$ cat src/rtl/sub_borrow_chain.sv
// -----------------------------------------------------------------------------
// sub_borrow_chain
//
// Sequential multi-precision subtractor. Operands arrive as WIDTH-bit limbs,
// least significant first, over a valid/ready handshake. Each accepted limb
// produces one result limb A - B - borrow. The borrow is chained from one
// accepted limb to the next.
//
// Ports
//   clk        rising-edge clock
//   reset      asynchronous active-high reset, clears all state
//   in_valid   input limb present
//   in_ready   limb accepted this cycle (combinational: !out_valid || out_ready)
//   in_first   limb is the least significant of an operand
//   in_last    limb is the most significant of an operand
//   a, b       minuend / subtrahend limbs
//   bin        external borrow-in, used only when an operand starts
//   out_valid  result limb present
//   out_ready  consumer accepts the result limb
//   diff       result limb
//   out_last   result limb is the most significant
//   bout       borrow out of this limb (final borrow on out_last)
//   zero       all result limbs of the operand so far are zero
//   ovf        signed overflow, only on out_last
//   err        protocol violation seen on this beat
//   count      limb index within the operand, saturating
// -----------------------------------------------------------------------------
module sub_borrow_chain #(
    parameter int WIDTH = 32,
    parameter int CNT_W = 4
) (
    input  logic             clk,
    input  logic             reset,
    input  logic             in_valid,
    output logic             in_ready,
    input  logic             in_first,
    input  logic             in_last,
    input  logic [WIDTH-1:0] a,
    input  logic [WIDTH-1:0] b,
    input  logic             bin,
    output logic             out_valid,
    input  logic             out_ready,
    output logic [WIDTH-1:0] diff,
    output logic             out_last,
    output logic             bout,
    output logic             zero,
    output logic             ovf,
    output logic             err,
    output logic [CNT_W-1:0] count
);

    localparam logic [0:0] IDLE = 1'b0;
    localparam logic [0:0] BUSY = 1'b1;

    // Limb index increment that sticks at the all-ones value.
    function automatic logic [CNT_W-1:0] cnt_sat_inc(input logic [CNT_W-1:0] c);
        return (c == {CNT_W{1'b1}}) ? c : c + 1'b1;
    endfunction

    // Signed overflow of the whole operand, judged from its most significant limb.
    function automatic logic sub_ovf(input logic signed [WIDTH-1:0] x,
                                     input logic signed [WIDTH-1:0] y,
                                     input logic signed [WIDTH-1:0] d);
        return (x[WIDTH-1] != y[WIDTH-1]) && (d[WIDTH-1] != x[WIDTH-1]);
    endfunction

    logic [0:0]       state_q;
    logic             brw_q;

    logic             vld_p1;
    logic [WIDTH-1:0] diff_p1;
    logic             last_p1;
    logic             bout_p1;
    logic             zero_p1;
    logic             ovf_p1;
    logic             err_p1;
    logic [CNT_W-1:0] cnt_p1;

    logic             accept_p0;
    logic             first_p0;
    logic             brw_use_p0;
    logic [WIDTH:0]   sub_p0;
    logic [WIDTH-1:0] diff_p0;
    logic             bout_p0;
    logic             zero_p0;
    logic             ovf_p0;
    logic             err_p0;
    logic [CNT_W-1:0] cnt_p0;

    // ---- stage p0: combinational limb arithmetic on the accepted input ----
    // One-deep output register with pass-through: a draining result frees the slot.
    assign in_ready  = !vld_p1 || out_ready;
    assign accept_p0 = in_valid && in_ready;

    // A limb arriving with no operand open always starts a new operand.
    assign first_p0   = in_first || (state_q == IDLE);
    assign err_p0     = (in_first && (state_q == BUSY)) || (!in_first && (state_q == IDLE));
    assign brw_use_p0 = first_p0 ? bin : brw_q;

    assign sub_p0  = {1'b0, a} - {1'b0, b} - {{WIDTH{1'b0}}, brw_use_p0};
    assign diff_p0 = sub_p0[WIDTH-1:0];
    assign bout_p0 = sub_p0[WIDTH];

    // zero_p1/cnt_p1 always hold the previous accepted limb of the operand.
    assign zero_p0 = (diff_p0 == '0) && (first_p0 || zero_p1);
    assign cnt_p0  = first_p0 ? '0 : cnt_sat_inc(cnt_p1);
    assign ovf_p0  = in_last && sub_ovf(a, b, diff_p0);

    // ---- stage p1: output register and chaining state ----
    always_ff @(posedge clk or posedge reset) begin
        if (reset) begin
            state_q <= IDLE;
            brw_q   <= 1'b0;
            vld_p1  <= 1'b0;
            diff_p1 <= '0;
            last_p1 <= 1'b0;
            bout_p1 <= 1'b0;
            zero_p1 <= 1'b0;
            ovf_p1  <= 1'b0;
            err_p1  <= 1'b0;
            cnt_p1  <= '0;
        end else if (accept_p0) begin
            state_q <= in_last ? IDLE : BUSY;
            brw_q   <= bout_p0;
            vld_p1  <= 1'b1;
            diff_p1 <= diff_p0;
            last_p1 <= in_last;
            bout_p1 <= bout_p0;
            zero_p1 <= zero_p0;
            ovf_p1  <= ovf_p0;
            err_p1  <= err_p0;
            cnt_p1  <= cnt_p0;
        end else if (out_ready) begin
            vld_p1  <= 1'b0;
        end
    end

    assign out_valid = vld_p1;
    assign diff      = diff_p1;
    assign out_last  = last_p1;
    assign bout      = bout_p1;
    assign zero      = zero_p1;
    assign ovf       = ovf_p1;
    assign err       = err_p1;
    assign count     = cnt_p1;

endmodule

$ cat config.mk
export PLATFORM = ihp-sg13g2
export DESIGN_NAME = sub_borrow_chain
export DESIGN_NICKNAME = d
export VERILOG_FILES = /design/src/rtl/sub_borrow_chain.sv
export SDC_FILE = /design/constraint.sdc
export NUM_CORES = 1
export LEC_CHECK = 0
export ABC_AREA = 1
export BUFFER_PORTS_ARGS = -buffer_cell sg13g2_buf_2
export CAP_MARGIN = 20
export CORE_UTILIZATION = 50
export CTS_CLUSTER_SIZE = 6
export DETAILED_ROUTE_END_ITERATION = 6
export GPL_TIMING_DRIVEN = 0
export PLACE_DENSITY = 0.82
export SLEW_MARGIN = 20
export SYNTH_ARGS = -nofsm -noshare
export SYNTH_HDL_FRONTEND = slang
export SYNTH_SLANG_ARGS = --single-unit
$ cat constraint.sdc
create_clock -name clk -period 5.4 [get_ports clk]
set_clock_uncertainty 0.15 [all_clocks]
set_input_delay 0.54 -clock clk [delete_from_list [all_inputs] [get_ports clk]]
set_output_delay 0.54 -clock clk [all_outputs]
set_load 0.005 [all_outputs]
==> flow_summary.toml <==
[setup_path]
r2r_cells = 32
crit_type = "in2reg"
cp.required_ns = 5.36
crit_fanout = 3
critPathMaxStageDelay_ns = 0.13
worst-endpoint-arrival_ns = 2.83
cpMostUsedCell = "nand2_2"
r2r-end = "zero$_DFFE_PP0P_"
rrSetupSlack_ns = 2.70
critPathSlowestCell = "xor2_1"
timing.rr.start = "state_q$_DFFE_PP0P_"
cp-end-kind = "flip-flop"
startpoint_type = "input pin"

[sta]
hold_viol_final = 0
tns_ns = 0
drv_fanout = 0
rsz0062_at_grt = "no"
clock.fmax_mhz = 349
setup_viol_count_final = 0
drv_slew = 0
worst_pin_slew_ns = 0.274
min_period_ns = 2.87
finalCritPeriodShare_pct = 53.1
relSlewSlack_pct = 89.1

[cells_and_area]
antenna_cells = 0
utilization_pct = 60.8
final_layout_size_suffix_gt1_share_pct = 25.7
fin_cells = 662
final_nets = 730
syn2layout_area_growth_pct = 19.5

[clock_tree]
cts_buffers = 9
clk_latency_ns = 0.23
cts_resized = 0
max-clock-path-buffers = 2
cts_hold_buf = 0
cts_tree = "done"
clockRootBuffer = "buf_4"
cts_num_sinks = 43
clk_pin_slew_ns = 0.04
cts_max_level = 3
postCtsSetupBuffers = 0

[placement]
gp_congestion = 0.502
hpwl_um = 11400
io_buffer_count = 113
place_inst = 648

[power_and_ir_drop]
cellPowerDensity_nw_per_um2 = 136
p_sw_uw = 293
p_clk_share_pct = 12.6
power_leakage_uw = 0.354
p_int_uw = 776
seq_power_share_pct = 53.9
p_sw_share_pct = 27.4
max-vdd-ir-drop_v = 0.00160
p_comb_share_pct = 33.5
power_uw = 1070

[logic_synthesis]
syn_inst = 521
synth_compound_area_share_pct = 9.47
synth-simple-area-share_pct = 36.7
synth-xor-area-share_pct = 13.7
synth_warnings = 1
avgSynthCellArea_um2 = 12.6
syn_nets = 592
synth_comb_area_leader = "simple AND/OR/NAND/NOR gates"
synth_flop_cell = "dfrbpq_1"
synth_seq_area_share_pct = 32.0
synth_seq_cells = 43
ys_types = 26
synth_mux_area_share_pct = 3.58
syn-cell-area_um2 = 6590

[status]
status = "complete, no violations"

[run]
cap_viol_max_count = 0

[drt]
vias = 3553
viasPerCell = 5.37
drc = 0
wl_um = 13200
wl_per_cell_um = 20.0
antenna_left = 0
drt_iter0_drc = 153
drt-pass1-iter-count = 4

[floorplanning]
die_w_um = 150
core-area_um2 = 13000
boundaryPins = 114
initial_core_util_pct = 50.9
dieArea_um2 = 22400
die_h_um = 150
row_count = 30
n_tap_cell = 0

[worst_hold_path]
hold_class = "reg2reg"
holdCritStartpoint = "ovf$_DFFE_PP0P_"
hold_depth = 2
holdPathEnd = "ovf$_DFFE_PP0P_"

[global_route]
grt_usage_pct = 8.12
antenna_found_initial = 0
grt_pass1_vias = 3623
grt_max_degree = 9
grt-ovfl-total = 0
grt_first_pass_wirelength_um = 21100
==> cells in the final DEF (no fill, tap or decap), types with 2 or more instances in the layout <==
cell type and count:
nand2_2 36, nor2_1 78, mux2_1 13, buf_1 20
nand2_1 68, o21ai_1 25, nand3_1 21, nand2b_1 19
xor2_1 14, buf_2 113, and2_1 9, dfrbpq_1 43
nor2b_1 38, nor3_1 4, inv_1 50, a21oi_1 36
a221oi_1 2, buf_4 9, nor2_2 7, xnor2_1 48
a21oi_2 2
==> worst max-delay path, delay by kind of cell <==
kind,cells,cell delay [ns]
AO/OA/AOI/OAI,2,0.21
XOR/XNOR,1,0.13
buffers and inverters,2,0.11
AND/OR/NAND/NOR,29,1.81
==> worst max-delay path by stage <==
| stage | start | endpoint | slack [ns] | cells after the start |
|---|---|---|---|---|
| 2_1_floorplan | in_first | zero$_DFFE_PP0P_ | 2.75 | 33 |
| 3_3_place_gp | in_first | zero$_DFFE_PP0P_ | 2.39 | 34 |
| 3_5_place_dp | in_first | zero$_DFFE_PP0P_ | 2.28 | 34 |
| 4_1_cts | in_first | zero$_DFFE_PP0P_ | 2.52 | 34 |
| 5_1_grt | in_first | zero$_DFFE_PP0P_ | 2.24 | 34 |
| 6_report | in_first | zero$_DFFE_PP0P_ | 2.53 | 34 |
==> metrics by stage <==
step           hold WS (ns)  area, µm²  setup slack [ns]
5_1_grt               0.172       7870              2.24
3_5_place_dp          0.137       7720              2.28
4_1_cts               0.152       7870              2.52
6_report              0.150       7870              2.53
3_3_place_gp          0.133       7620              2.39
2_1_floorplan         0.125       6590              2.75
==> power by group through the flow <==
stage          combinational [µW]  sequential, µW  clock [µW]
2_1_floorplan                 215             577           0
3_5_place_dp                  360             581           0
6_report                      359             576         135
3_3_place_gp                  346             578           0
5_1_grt                       401             584         151
4_1_cts                       361             577         138
==> cell families after synthesis <==
family | count (synthesis)
buffers and inverters | 52
XOR/XNOR | 62
multiplexers | 13
AO/OA/AOI/OAI | 66
AND/OR/NAND/NOR | 285
flip-flops | 43
==> sequential cells by signal, summed over array words and instances (netlist names) <==
register	cells
diff	32
count	4
brw_q	1
err	1
out_last	1
out_valid	1
ovf	1
state_q	1
zero	1
==> per-layer routing <==
metal	wire (µm)	global-route usage [%]	vias up	share of wire (%)
Metal1	-	-	1952	-
Metal5	0	0	-	0
Metal4	328	0	0	2.5
Metal3	5310	11.5	64	40
Metal2	7600	22.3	1537	57
==> area by class of cell <==
cell class	instances	area, µm²
clock inverter	5	27.2
sequential	43	2110
timing repair buffer	127	1130
inverter	46	263
multi-input combinational	426	4180
buffer	6	43.5
clock buffer	9	131
fill	743	5080
==> synth_stat cells (2+ instances only) <==
master | number | area (µm²)
nand3_1 | 21 | 191
nor3_1 | 4 | 36.3
nand2_2 | 36 | 392
a21oi_1 | 36 | 327
buf_1 | 6 | 43.5
nor2_2 | 7 | 76.2
xor2_1 | 14 | 203
and2_1 | 9 | 81.6
inv_1 | 45 | 245
nor2_1 | 78 | 566
a21oi_2 | 2 | 29.0
dfrbpq_1 | 43 | 2110
mux2_1 | 13 | 236
o21ai_1 | 25 | 227
xnor2_1 | 48 | 697
nor2b_1 | 38 | 345
nand2_1 | 68 | 494
nand2b_1 | 19 | 172
a221oi_1 | 2 | 29.0
Note: power is estimated with default switching activity, not from simulation.
